**src/rtl/pps_conditioner.sv**
```systemverilog
// pps_conditioner
//   Qualifies the raw GPS 1PPS input for the reset/channel generator.
//   The raw input is synchronised into clk, and any high run shorter than
//   MIN_HIGH cycles is dropped. Each qualified rising edge gives one
//   registered strobe. The interval between strobes is measured and used
//   to report lock and loss of the reference.
//
// Ports
//   clk         in   1      system clock
//   rst         in   1      asynchronous, active-high reset
//   pps_in      in   1      raw 1PPS, asynchronous to clk
//   pps_pulse   out  1      one-cycle qualified PPS strobe (registered)
//   pps_locked  out  1      last VALID_N intervals all within CLK_HZ +/- TOL
//   pps_lost    out  1      no qualified pulse for more than CLK_HZ+TOL cycles
//   period_cnt  out  CNT_W  last measured interval in clk cycles
module pps_conditioner #(
    parameter int unsigned CLK_HZ   = 20_000_000,
    parameter int unsigned TOL      = 2_000,
    parameter int unsigned MIN_HIGH = 4,
    parameter int unsigned VALID_N  = 3,
    parameter int unsigned CNT_W    = 25
) (
    input  logic             clk,
    input  logic             rst,
    input  logic             pps_in,
    output logic             pps_pulse,
    output logic             pps_locked,
    output logic             pps_lost,
    output logic [CNT_W-1:0] period_cnt
);

    localparam int unsigned HI_W = $clog2(MIN_HIGH + 1);
    localparam int unsigned GR_W = $clog2(VALID_N + 1);

    localparam logic [HI_W-1:0]  HI_LAST  = HI_W'(MIN_HIGH - 1);
    localparam logic [HI_W-1:0]  HI_SAT   = HI_W'(MIN_HIGH);
    localparam logic [GR_W-1:0]  GR_SAT   = GR_W'(VALID_N);
    localparam logic [GR_W:0]    GR_NEED  = (GR_W + 1)'(VALID_N);
    localparam logic [CNT_W:0]   LO_LIM   = (CNT_W + 1)'(CLK_HZ - TOL);
    localparam logic [CNT_W:0]   HI_LIM   = (CNT_W + 1)'(CLK_HZ + TOL);
    localparam logic [CNT_W-1:0] LOSS_IVL = CNT_W'(CLK_HZ + TOL);

    logic             s1_q, s2_q;
    logic [HI_W-1:0]  hi_cnt_q, hi_cnt_d;
    logic [CNT_W-1:0] ivl_q, ivl_d;
    logic [GR_W-1:0]  good_run_q, good_run_d;
    logic             first_seen_q, first_seen_d;
    logic             pulse_q, pulse_d;
    logic             locked_q, locked_d;
    logic             lost_q, lost_d;
    logic [CNT_W-1:0] period_q, period_d;

    logic             ev;
    logic             loss;
    logic             in_tol;
    logic [CNT_W:0]   ivl_inc;
    logic [GR_W:0]    gr_inc;

    always_comb begin
        // Event fires on the cycle the run reaches MIN_HIGH; the counter then
        // saturates past HI_LAST so a held-high input cannot retrigger.
        ev      = s2_q && (hi_cnt_q == HI_LAST);
        // Measured interval is judged one bit wider so ivl at all-ones
        // cannot wrap into the tolerance window.
        ivl_inc = {1'b0, ivl_q} + 1'b1;
        in_tol  = (ivl_inc >= LO_LIM) && (ivl_inc <= HI_LIM);
        gr_inc  = {1'b0, good_run_q} + 1'b1;
        // An event in the same cycle pre-empts the loss declaration.
        loss    = !ev && (ivl_q == LOSS_IVL);

        if (!s2_q) begin
            hi_cnt_d = '0;
        end else if (hi_cnt_q == HI_SAT) begin
            hi_cnt_d = hi_cnt_q;
        end else begin
            hi_cnt_d = hi_cnt_q + 1'b1;
        end

        if (ev) begin
            ivl_d = '0;
        end else if (&ivl_q) begin
            ivl_d = ivl_q;
        end else begin
            ivl_d = ivl_q + 1'b1;
        end

        pulse_d      = ev;
        good_run_d   = good_run_q;
        first_seen_d = first_seen_q;
        locked_d     = locked_q;
        lost_d       = lost_q;
        period_d     = period_q;

        if (ev) begin
            period_d     = ivl_inc[CNT_W-1:0];
            first_seen_d = 1'b1;
            lost_d       = 1'b0;
            // The first event after reset or loss only re-arms the judge.
            if (first_seen_q) begin
                if (in_tol) begin
                    good_run_d = (good_run_q == GR_SAT) ? good_run_q : good_run_q + 1'b1;
                    locked_d   = (gr_inc >= GR_NEED);
                end else begin
                    good_run_d = '0;
                    locked_d   = 1'b0;
                end
            end
        end else if (loss) begin
            lost_d       = 1'b1;
            locked_d     = 1'b0;
            good_run_d   = '0;
            first_seen_d = 1'b0;
        end
    end

    always_ff @(posedge clk or posedge rst) begin
        if (rst) begin
            s1_q         <= 1'b0;
            s2_q         <= 1'b0;
            hi_cnt_q     <= '0;
            ivl_q        <= '0;
            good_run_q   <= '0;
            first_seen_q <= 1'b0;
            pulse_q      <= 1'b0;
            locked_q     <= 1'b0;
            lost_q       <= 1'b0;
            period_q     <= '0;
        end else begin
            s1_q         <= pps_in;
            s2_q         <= s1_q;
            hi_cnt_q     <= hi_cnt_d;
            ivl_q        <= ivl_d;
            good_run_q   <= good_run_d;
            first_seen_q <= first_seen_d;
            pulse_q      <= pulse_d;
            locked_q     <= locked_d;
            lost_q       <= lost_d;
            period_q     <= period_d;
        end
    end

    assign pps_pulse  = pulse_q;
    assign pps_locked = locked_q;
    assign pps_lost   = lost_q;
    assign period_cnt = period_q;

endmodule

```
**config.mk**
```make
export PLATFORM = ihp-sg13g2
export DESIGN_NAME = pps_conditioner
export DESIGN_NICKNAME = d
export VERILOG_FILES = /design/src/rtl/pps_conditioner.sv
export SDC_FILE = /design/constraint.sdc
export NUM_CORES = 1
export LEC_CHECK = 0
export ABC_AREA = 1
export BUFFER_PORTS_ARGS = -buffer_cell sg13g2_buf_4
export CAP_MARGIN = 15
export CORE_ASPECT_RATIO = 0.8
export CORE_MARGIN = 20
export CORE_UTILIZATION = 45
export DETAILED_ROUTE_END_ITERATION = 8
export PLACE_DENSITY = 0.78
export SLEW_MARGIN = 25
export SYNTH_ARGS = -nofsm -noshare
export SYNTH_HDL_FRONTEND = slang
export SYNTH_SLANG_ARGS = --single-unit
```
**constraint.sdc**
```tcl
create_clock -name clk -period 2.2 [get_ports clk]
set_input_delay 0 -clock clk [delete_from_list [all_inputs] [get_ports clk]]
set_output_delay 0 -clock clk [all_outputs]
set_load 0.02 [all_outputs]
```
==> reports/metrics.yaml, run 1 <==
outcome:
  outcome: "complete, but fails checks"
  violations: "fanout limit"
detailed_routing:
  avgViaCountPerCell: 5.74
  metal2_length_um: 3930
  wl_per_cell_um: 22.2
  route.detailed.drc: 0
  wl_metal3_um: 3760
  top_layer: "Metal4"
  metal4_length_um: 120
  vias: 2020
  drt_iter0_drc: 80
  routed_wl_um: 7820
  drt_pass1_iterations: 4
  final_antenna_net_count: 0
synth:
  yosysSeqAreaShare: 0.592
  syn-instance-count: 277
  synth_fp_nets: 280
  ys.flop_type: "dfrbpq_1"
  ys_ff_latch: 61
  syn_area_um2: 5050
  synth_area_per_cell_um2: 18.2
  yosys_warnings: 1
  netlist_top_cells_count: "dfrbpq_1 (61), a21oi_1 (33), nor2_1 (33)"
  synth_top_area_frac: 0.592
  synth_most_common_cell: "dfrbpq_1"
  ys_types: 23
  synthTopCellsByArea: "dfrbpq_1 (59%), a21oi_1 (5.9%), a21oi_2 (5.7%)"
  yosysTopAreaCell: "dfrbpq_1"
worst_setup_path:
  path_class: "flip-flop to flip-flop"
  r2r-end: "ivl_q[13]$_DFFE_PP0P_"
  crit_arrival_ns: 2.26
  rr_worst_depth: 12
  rr_startpoint: "ivl_q[0]$_DFFE_PP0P_"
  end_kind: "flip-flop"
  path_max_fanout: 8
  crit_path_start_kind: "flip-flop"
  worst-r2r-setup-slack_ns: 0.14
  critPathRequiredTime_ns: 2.40
final_layout:
  nNetsFinal: 354
  design_area_um2: 6010
  antenna_cells: 0
  final_cells: 352
  drive_gt1_frac: 0.219
  utilization: 0.561
  syn_to_final_growth_pct: 19.0
power:
  seq_power_share: 0.567
  switchingPower_mw: 0.722
  ir_worst_vdd_mv: 8.67
  clkPwrFrac: 0.252
  pwr-share-comb: 0.181
  p_leak_nw: 336
  power.density_nw_per_um2: 569
  p_sw_frac: 0.211
  power_mw: 3.42
  intPower_mw: 2.70
place:
  post-place-ws_ns: 0.190
  gp_congestion: 0.498
  placed_cell_area_um2: 5540
  portBuffers: 30
  place_inst: 326
  dp_hpwl_um: 5830
global_routing:
  grt-ovfl-total: 0
  grt_max_degree: 17
  grt.total_usage: 0.0534
  grt_pass1_wl_um: 12600
  antenna_found_initial: 0
  grt_pass1_vias: 2111
sta:
  hold_viol_final: 0
  slew-limit-headroom: 0.898
  worst_pin_slew_ns: 0.256
  max_freq_mhz: 486
  finClkSkew_ns: 0.00548
  setup_viol: 0
  drv_fanout: 1
  min_period_ns: 2.06
  setup_slack_ns: 0.143
  post-route-period-util: 0.935
  setup_tns_ns: 0
  whs_ns: 0.0183
  maxSlewViolCount: 0
clocking:
  clock_sinks: 61
  numCtsBuffers: 17
  clock_path_buffers: 2
  htree_levels: 4
  cts_root_buf: "buf_4"
  cts_tree: "done"
  clk_latency_ns: 0.33
  clkTransAtPathRegs_ns: 0.03
die:
  initial_utilization: 0.471
  num_rows: 24
  die_area_um2: 21300
  die_y_um: 135
  dieWidth_um: 158
  core_area_um2: 10700
  pin_count: 31
  taps: 0
flow_run:
  drv_cap: 0
hold_path:
  hp-class: "input port to async pin"
==> routing by layer <==
| metal | vias up | track usage |
|---|---|---|
| Metal2 | 881 | 0.127 |
| Metal5 | - | 0 |
| Metal4 | 0 | 0 |
| Metal3 | 24 | 0.0918 |
| Metal1 | 1115 | - |
==> worst max-delay path, cell delays in order, from the launching register on <==
cell and delay, ns:
dfrbpq_1 0.22, nand2_2 0.10, nor3_2 0.15, nand4_1 0.19
nor3_2 0.13, nand4_1 0.18, nor3_2 0.14, nand4_1 0.17
nor3_2 0.11, nand4_1 0.15, buf_4 0.15, buf_2 0.15
a21oi_2 0.08
==> cells in the final DEF, fill, tap and decap left out <==
cell type	synthesis	routed
nand4_1	6	6
a21oi_2	20	20
dlygate4sd3_1	0	1
buf_8	0	16
xnor2_1	12	12
nand2b_1	7	7
nor2b_1	4	4
nand3_1	8	8
mux2_1	2	2
buf_2	0	2
dfrbpq_1	61	61
nor4_1	2	2
o21ai_1	7	7
buf_1	8	32
nand2_2	1	1
inv_2	2	2
a21oi_1	33	33
nor2_1	33	33
a21o_1	2	2
inv_1	26	29
nor3_2	4	4
nand2_1	27	27
nor3_1	7	7
and2_1	2	2
buf_4	1	32
==> cell families after synthesis <==
kind of cell,synth area share
compound gates,0.134
xor+xnor,0.0345
buf+inv,0.0632
simple gates,0.169
flops,0.592
mux,0.00719
==> final cells by class <==
class / count / area, µm²
Clock inverter: 3 / 16.3
Timing Repair Buffer: 66 / 717
Clock buffer: 17 / 392
Fill cell: 566 / 4700
Inverter: 28 / 156
Sequential cell: 61 / 2990
Multi-Input combinational cell: 177 / 1740
==> flip-flops by register name, indices dropped and copies added (netlist names) <==
name,count
first_seen_q,1
pps_pulse,1
hi_cnt_q,3
s1_q,1
pps_locked,1
ivl_q,25
period_cnt,25
s2_q,1
good_run_q,2
pps_lost,1
==> what timing repair did <==
| action | in CTS | in global routing |
|---|---|---|
| endpoints found under the setup margin | 0 | 14 |
| gates resized for setup | 0 | 2 |
| hold buffers | 1 | 0 |
| setup buffers | 0 | 5 |
| endpoints found under the hold margin | 1 | 0 |
==> power by group through the flow <==
| stage | combinational [mW] | clock [mW] | sequential [mW] |
|---|---|---|---|
| final | 0.620 | 0.860 | 1.94 |
| after floorplan | 0.243 | 0 | 2.03 |
| after global routing | 0.686 | 0.921 | 1.96 |
| after detailed placement | 0.623 | 0 | 1.96 |
| after global placement | 0.613 | 0 | 1.95 |
| after CTS | 0.631 | 0.876 | 1.94 |
==> worst max-delay path by stage <==
stage | start | to | slack (ns) | depth (start not counted)
2_1_floorplan | ivl_q[0]$_DFFE_PP0P_ | ivl_q[10]$_DFFE_PP0P_ | 0.20 | 12
3_3_place_gp | ivl_q[0]$_DFFE_PP0P_ | ivl_q[8]$_DFFE_PP0P_ | 0.28 | 12
3_5_place_dp | ivl_q[0]$_DFFE_PP0P_ | ivl_q[23]$_DFFE_PP0P_ | 0.19 | 12
4_1_cts | ivl_q[0]$_DFFE_PP0P_ | ivl_q[13]$_DFFE_PP0P_ | 0.17 | 12
5_1_grt | ivl_q[0]$_DFFE_PP0P_ | ivl_q[13]$_DFFE_PP0P_ | -0.03 | 12
6_report | ivl_q[0]$_DFFE_PP0P_ | ivl_q[13]$_DFFE_PP0P_ | 0.14 | 12
Power figures use the tool's default switching activity.
==> run 2, diff against run 1 <==
==> constraint.sdc (replaced) <==
create_clock -name clk -period 2.2 [get_ports clk]
set_input_delay 0.22 -clock clk [delete_from_list [all_inputs] [get_ports clk]]
set_output_delay 0.22 -clock clk [all_outputs]
set_load 0.02 [all_outputs]
==> reports/metrics.yaml, run 2 (synthesis gave the netlist of run 1 again) <==
outcome:
  outcome: "complete, but fails checks"
  violations: "fanout limit"
place:
  dp_hpwl_um: 5910  # +1.3%
  portBuffers: 30  # unchanged
  placed_cell_area_um2: 5560  # +0.26%
  place_inst: 328  # +0.61%
  post-place-ws_ns: 0.175  # -0.0146 ns
  gp_congestion: 0.497  # -0.24%
die:
  initial_utilization: 0.471  # unchanged
  dieWidth_um: 158  # unchanged
  die_y_um: 135  # unchanged
  taps: 0  # unchanged
  die_area_um2: 21300  # unchanged
  num_rows: 24  # unchanged
  core_area_um2: 10700  # unchanged
  pin_count: 31  # unchanged
worst_setup_path:
  end_kind: "flip-flop"
  crit_arrival_ns: 2.25  # about the same
  path_max_fanout: 6  # -2
  path_class: "flip-flop to flip-flop"
  critPathRequiredTime_ns: 2.40  # about the same
  crit_path_start_kind: "flip-flop"
final_layout:
  layout_common_cells: "dfrbpq_1 (61), a21oi_1 (33), nor2_1 (33)"
  nNetsFinal: 354  # unchanged
  design_area_um2: 6010  # unchanged
  final_cells: 352  # unchanged
  antenna_cells: 0  # unchanged
  syn_to_final_growth_pct: 19.0  # unchanged
  drive_gt1_frac: 0.219  # unchanged
  layout_commonest_cell: "dfrbpq_1"
  fillers: 571  # +0.88%
clocking:
  cts_root_buf: "buf_4"
  htree_levels: 4  # unchanged
  numCtsBuffers: 17  # unchanged
  clock_sinks: 61  # unchanged
  clkTransAtPathRegs_ns: 0.03  # about the same
  clock_path_buffers: 2  # unchanged
  cts_tree: "done"
  clk_latency_ns: 0.33  # about the same
sta:
  max_freq_mhz: 488  # +0.40%
  setup_tns_ns: 0  # unchanged
  post-route-period-util: 0.931  # -0.00369
  drv_fanout: 1  # unchanged
  min_period_ns: 2.05  # -0.00812 ns
  hold_viol_final: 0  # unchanged
  finClkSkew_ns: 0.00274  # -0.00275 ns
  setup_viol: 0  # unchanged
  worst_pin_slew_ns: 0.240  # -0.0162 ns
  slew-limit-headroom: 0.904  # +0.00644
  setup_slack_ns: 0.151  # +0.00812 ns
  maxSlewViolCount: 0  # unchanged
hold_path:
  hp-class: "input port to async pin"
flow_run:
  drv_cap: 0  # unchanged
power:
  ir_worst_vdd_mv: 4.73  # -45%
  clkPwrFrac: 0.251  # about the same
  p_sw_frac: 0.211  # -0.000368
  switchingPower_mw: 0.721  # -0.26%
  seq_power_share: 0.567  # about the same
  power.density_nw_per_um2: 568  # about the same
  intPower_mw: 2.70  # about the same
  p_leak_nw: 334  # -0.35%
  power_mw: 3.42  # about the same
  pwr-share-comb: 0.182  # about the same
global_routing:
  grt-ovfl-total: 0  # unchanged
  grt.total_usage: 0.0533  # -0.000140
  grt_pass1_vias: 2156  # +2.1%
  grt_pass1_wl_um: 12700  # +0.68%
  antenna_found_initial: 0  # unchanged
  grt_max_degree: 17  # unchanged
detailed_routing:
  metal4_length_um: 187  # +56%
  routed_wl_um: 7590  # -2.8%
  drt_iter0_drc: 141  # +76%
  vias: 2040  # +0.99%
  drt_pass1_iterations: 4  # unchanged
  final_antenna_net_count: 0  # unchanged
  wl_per_cell_um: 21.6  # -2.8%
  metal2_length_um: 3700  # -6.0%
  avgViaCountPerCell: 5.80  # +0.99%
  route.detailed.drc: 0  # unchanged
  wl_metal3_um: 3710  # -1.4%
## run 2: cell counts in the layout (fill, tap and decap cells not counted)
No cell type changed its count.
## run 2: worst paths after layout
kind                                 startpoint                         end  slack, ns  depth (start not counted)
setup / recovery           ivl_q[0]$_DFFE_PP0P_       ivl_q[23]$_DFFE_PP0P_       0.15                         12
hold / removal                              rst  period_cnt[14]$_DFFE_PP0P_       0.16                          2
setup reg to reg           ivl_q[0]$_DFFE_PP0P_       ivl_q[23]$_DFFE_PP0P_       0.15                         12
hold reg to reg                  s1_q$_DFF_PP0_              s2_q$_DFF_PP0_       0.20                          0
max in group asynchronous                   rst        ivl_q[5]$_DFFE_PP0P_       1.37                          5
min in group clk                 s1_q$_DFF_PP0_              s2_q$_DFF_PP0_       0.20                          0
## run 2: through the flow
step,hold WS [ns],utilization
after global placement,0.187,0.519
after floorplan,0.184,-
after CTS,0.144,0.558
after detailed placement,0.187,0.519
final,0.156,0.561
after global routing,0.139,0.561
## run 2: repair_timing
action	4_1_cts	5_1_grt
setup buffers	0	3
hold buffers	1	0
gates resized for setup	0	2
hold endpoints to repair	1	0
endpoints found under the setup margin	0	2
## run 2: power by group through the flow
| stage | combinational, mW | clock [mW] | sequential (mW) |
|---|---|---|---|
| 6_report | 0.620 | 0.858 | 1.94 |
| 3_3_place_gp | 0.613 | 0 | 1.95 |
| 3_5_place_dp | 0.625 | 0 | 1.96 |
| 5_1_grt | 0.684 | 0.925 | 1.96 |
| 4_1_cts | 0.631 | 0.878 | 1.94 |
| 2_1_floorplan | 0.243 | 0 | 2.03 |
## run 2: cell type report
| type | count | area, µm² | share of cell area |
|---|---|---|---|
| Timing Repair Buffer | 66 | 717 | 0.119 |
| Clock inverter | 3 | 16.3 | 0.00272 |
| Clock buffer | 17 | 392 | 0.0652 |
| Multi-Input combinational cell | 177 | 1740 | 0.290 |
| Inverter | 28 | 156 | 0.0260 |
| Sequential cell | 61 | 2990 | 0.497 |
## run 2: per-layer routing
| layer | share of wire | global-route usage |
|---|---|---|
| Metal5 | 0 | 0 |
| Metal3 | 0.49 | 0.0951 |
| Metal4 | 0.025 | 0.000221 |
| Metal2 | 0.49 | 0.121 |
## run 2: critical path: stages (launching register included)
cell	delay, ns
dfrbpq_1	0.23
nand2_2	0.10
nor3_2	0.14
nand4_1	0.19
nor3_2	0.14
nand4_1	0.20
nor3_2	0.15
nand4_1	0.18
nor3_2	0.10
nand4_1	0.13
buf_1	0.15
buf_2	0.14
a21oi_1	0.08
==> run 3, diff against run 2 <==
Settings changed: CORE_ASPECT_RATIO 0.8 to 1.4, CTS_BUF_LIST from default to sg13g2_buf_8.
==> reports/metrics.yaml, run 3 (synthesis gave the netlist of run 1 again) <==
sta:
  setup_tns_ns: 0  # unchanged
  post-route-period-util: 0.894  # -0.0372
  maxSlewViolCount: 0  # unchanged
  hold_viol_final: 0  # unchanged
  max_freq_mhz: 508  # +4.2%
  rsz0062_at_grt: "false"
  min_period_ns: 1.97  # -0.0818 ns
  finClkSkew_ns: 0.00708  # +0.00434 ns
  drv_fanout: 1  # unchanged
  worst_pin_slew_ns: 0.255  # +0.0153 ns
  slew-limit-headroom: 0.898  # -0.00610
  setup_viol: 0  # unchanged
  whs_ns: 0.0910  # -0.0650 ns
outcome:
  violations: "fanout limit"
  outcome: "complete, but fails checks"
final_layout:
  fillers: 587  # +2.8%
  syn_to_final_growth_pct: 18.7
  utilization: 0.555  # -0.00621
  drive_gt1_frac: 0.226  # +0.00761
  antenna_cells: 0  # unchanged
  nNetsFinal: 351  # -0.85%
  layout_common_cells: "dfrbpq_1 (61), a21oi_1 (33), nor2_1 (33)"
  layout_commonest_cell: "dfrbpq_1"
  final_cells: 349  # -0.85%
clocking:
  cts_root_buf: "buf_8"
  clk_latency_ns: 0.22  # -0.11 ns
  cts_tree: "done"
  clock_sinks: 61  # unchanged
  post_cts_resized: 0  # unchanged
  htree_levels: 4  # unchanged
  hold_buffers: 0  # -1
  clock_path_buffers: 2  # unchanged
  postCtsSetupRepairBufs: 0  # unchanged
  numCtsBuffers: 17  # unchanged
  clkTransAtPathRegs_ns: 0.03  # about the same
worst_setup_path:
  rr_startpoint: "ivl_q[0]$_DFFE_PP0P_"
  cp_slowest_cell: "dfrbpq_1"
  cp_cell_sequence: "nand2_2, nor3_2, nand4_1, nor3_2, nand4_1, nor3_2, nand4_1, nor3_2, nand4_1, buf_1, buf_2, a21oi_1"
  rr_worst_depth: 12  # unchanged
  r2r-end: "ivl_q[22]$_DFFE_PP0P_"
  end_kind: "flip-flop"
  worst-r2r-setup-slack_ns: 0.23  # +0.08 ns
  path_class: "flip-flop to flip-flop"
  path_max_fanout: 8  # +2
  critPathRequiredTime_ns: 2.29  # -0.11 ns
  crit_arrival_ns: 2.06  # -0.19 ns
  cp_num_cells: 12  # unchanged
  path_delay_family: "simple AND/OR/NAND/NOR gates"
  crit_path_start_kind: "flip-flop"
  cp_num_buf_inv: 2  # unchanged
  slowest_delay_ns: 0.22  # about the same
detailed_routing:
  metal4_length_um: 192  # +2.7%
  drt_iter0_drc: 97  # -31%
  final_antenna_net_count: 0  # unchanged
  vias: 2026  # -0.69%
  metal2_length_um: 4380  # +19%
  drt_pass1_iterations: 4  # unchanged
  avgViaCountPerCell: 5.81  # +0.17%
  route.detailed.drc: 0  # unchanged
  wl_per_cell_um: 21.7  # +0.53%
  routed_wl_um: 7570  # -0.33%
  wl_metal3_um: 2990  # -19%
place:
  gp_congestion: 0.477  # -4.0%
  portBuffers: 30  # unchanged
  dp_hpwl_um: 5870  # -0.70%
  place_inst: 329  # +0.30%
die:
  core_area_um2: 10800  # +0.81%
  dieWidth_um: 130  # -18%
  die_y_um: 165  # +23%
  pin_count: 31  # unchanged
  num_rows: 32  # +33%
  die_area_um2: 21400  # +0.32%
  taps: 0  # unchanged
  initial_utilization: 0.468  # -0.00380
flow_run:
  drv_cap: 0  # unchanged
global_routing:
  grt.total_usage: 0.0543  # +0.000966
  grt_pass1_wl_um: 12600  # -0.51%
  grt_pass1_vias: 2043  # -5.2%
  grt-ovfl-total: 0  # unchanged
  grt_max_degree: 17  # unchanged
  antenna_found_initial: 0  # unchanged
power:
  p_leak_nw: 340  # +1.7%
  ir_worst_vdd_mv: 8.29  # +75%
  power.density_nw_per_um2: 568  # about the same
  power_mw: 3.41  # -0.31%
hold_path:
  worstHoldStart: "pps_in"
  hp-class: "input port to flip-flop"
  whs_path_depth: 1
  hold-path-endpoint: "s1_q$_DFF_PP0_"
## run 3: changes by cell type in the layout (fill, tap and decap cells not counted)
| cell | change |
|---|---|
| buf_8 | +1 |
| buf_2 | +2 |
| buf_4 | -1 |
| dlygate4sd3_1 | -1 |
| buf_1 | -4 |
## run 3: through the flow
stage          worst slack [ns]  area (µm²)
2_1_floorplan             0.203        5050
3_3_place_gp              0.319        5580
3_5_place_dp              0.234        5580
4_1_cts                   0.232        5990
5_1_grt                  0.0557        5990
6_report                  0.233        5990
## run 3: worst max-delay path by stage
stage	from	to
floorplan	ivl_q[0]$_DFFE_PP0P_	ivl_q[10]$_DFFE_PP0P_
global placement	ivl_q[0]$_DFFE_PP0P_	ivl_q[22]$_DFFE_PP0P_
detailed placement	ivl_q[0]$_DFFE_PP0P_	ivl_q[22]$_DFFE_PP0P_
CTS	ivl_q[0]$_DFFE_PP0P_	ivl_q[0]$_DFFE_PP0P_
global route	ivl_q[0]$_DFFE_PP0P_	ivl_q[6]$_DFFE_PP0P_
finish	ivl_q[0]$_DFFE_PP0P_	ivl_q[22]$_DFFE_PP0P_
## run 3: cell type report
cell class | instances | area [µm²] | area share
flip-flops and latches | 61 | 2990 | 0.499
multi-input cells | 177 | 1740 | 0.291
repair buffers | 63 | 689 | 0.115
clock buffers | 17 | 401 | 0.0669
inverters | 28 | 156 | 0.0260
clock inverters | 3 | 16.3 | 0.00272
## run 3: routing by layer
metal / track usage / part of all wire
Metal5: 0 / 0
Metal4: 0 / 0.025
Metal3: 0.0768 / 0.40
Metal2: 0.149 / 0.58
## run 3: where the power goes
part,switching (mW),internal (mW)
clock,0.295,0.564
sequential,0.0934,1.84
combinational,0.310,0.303
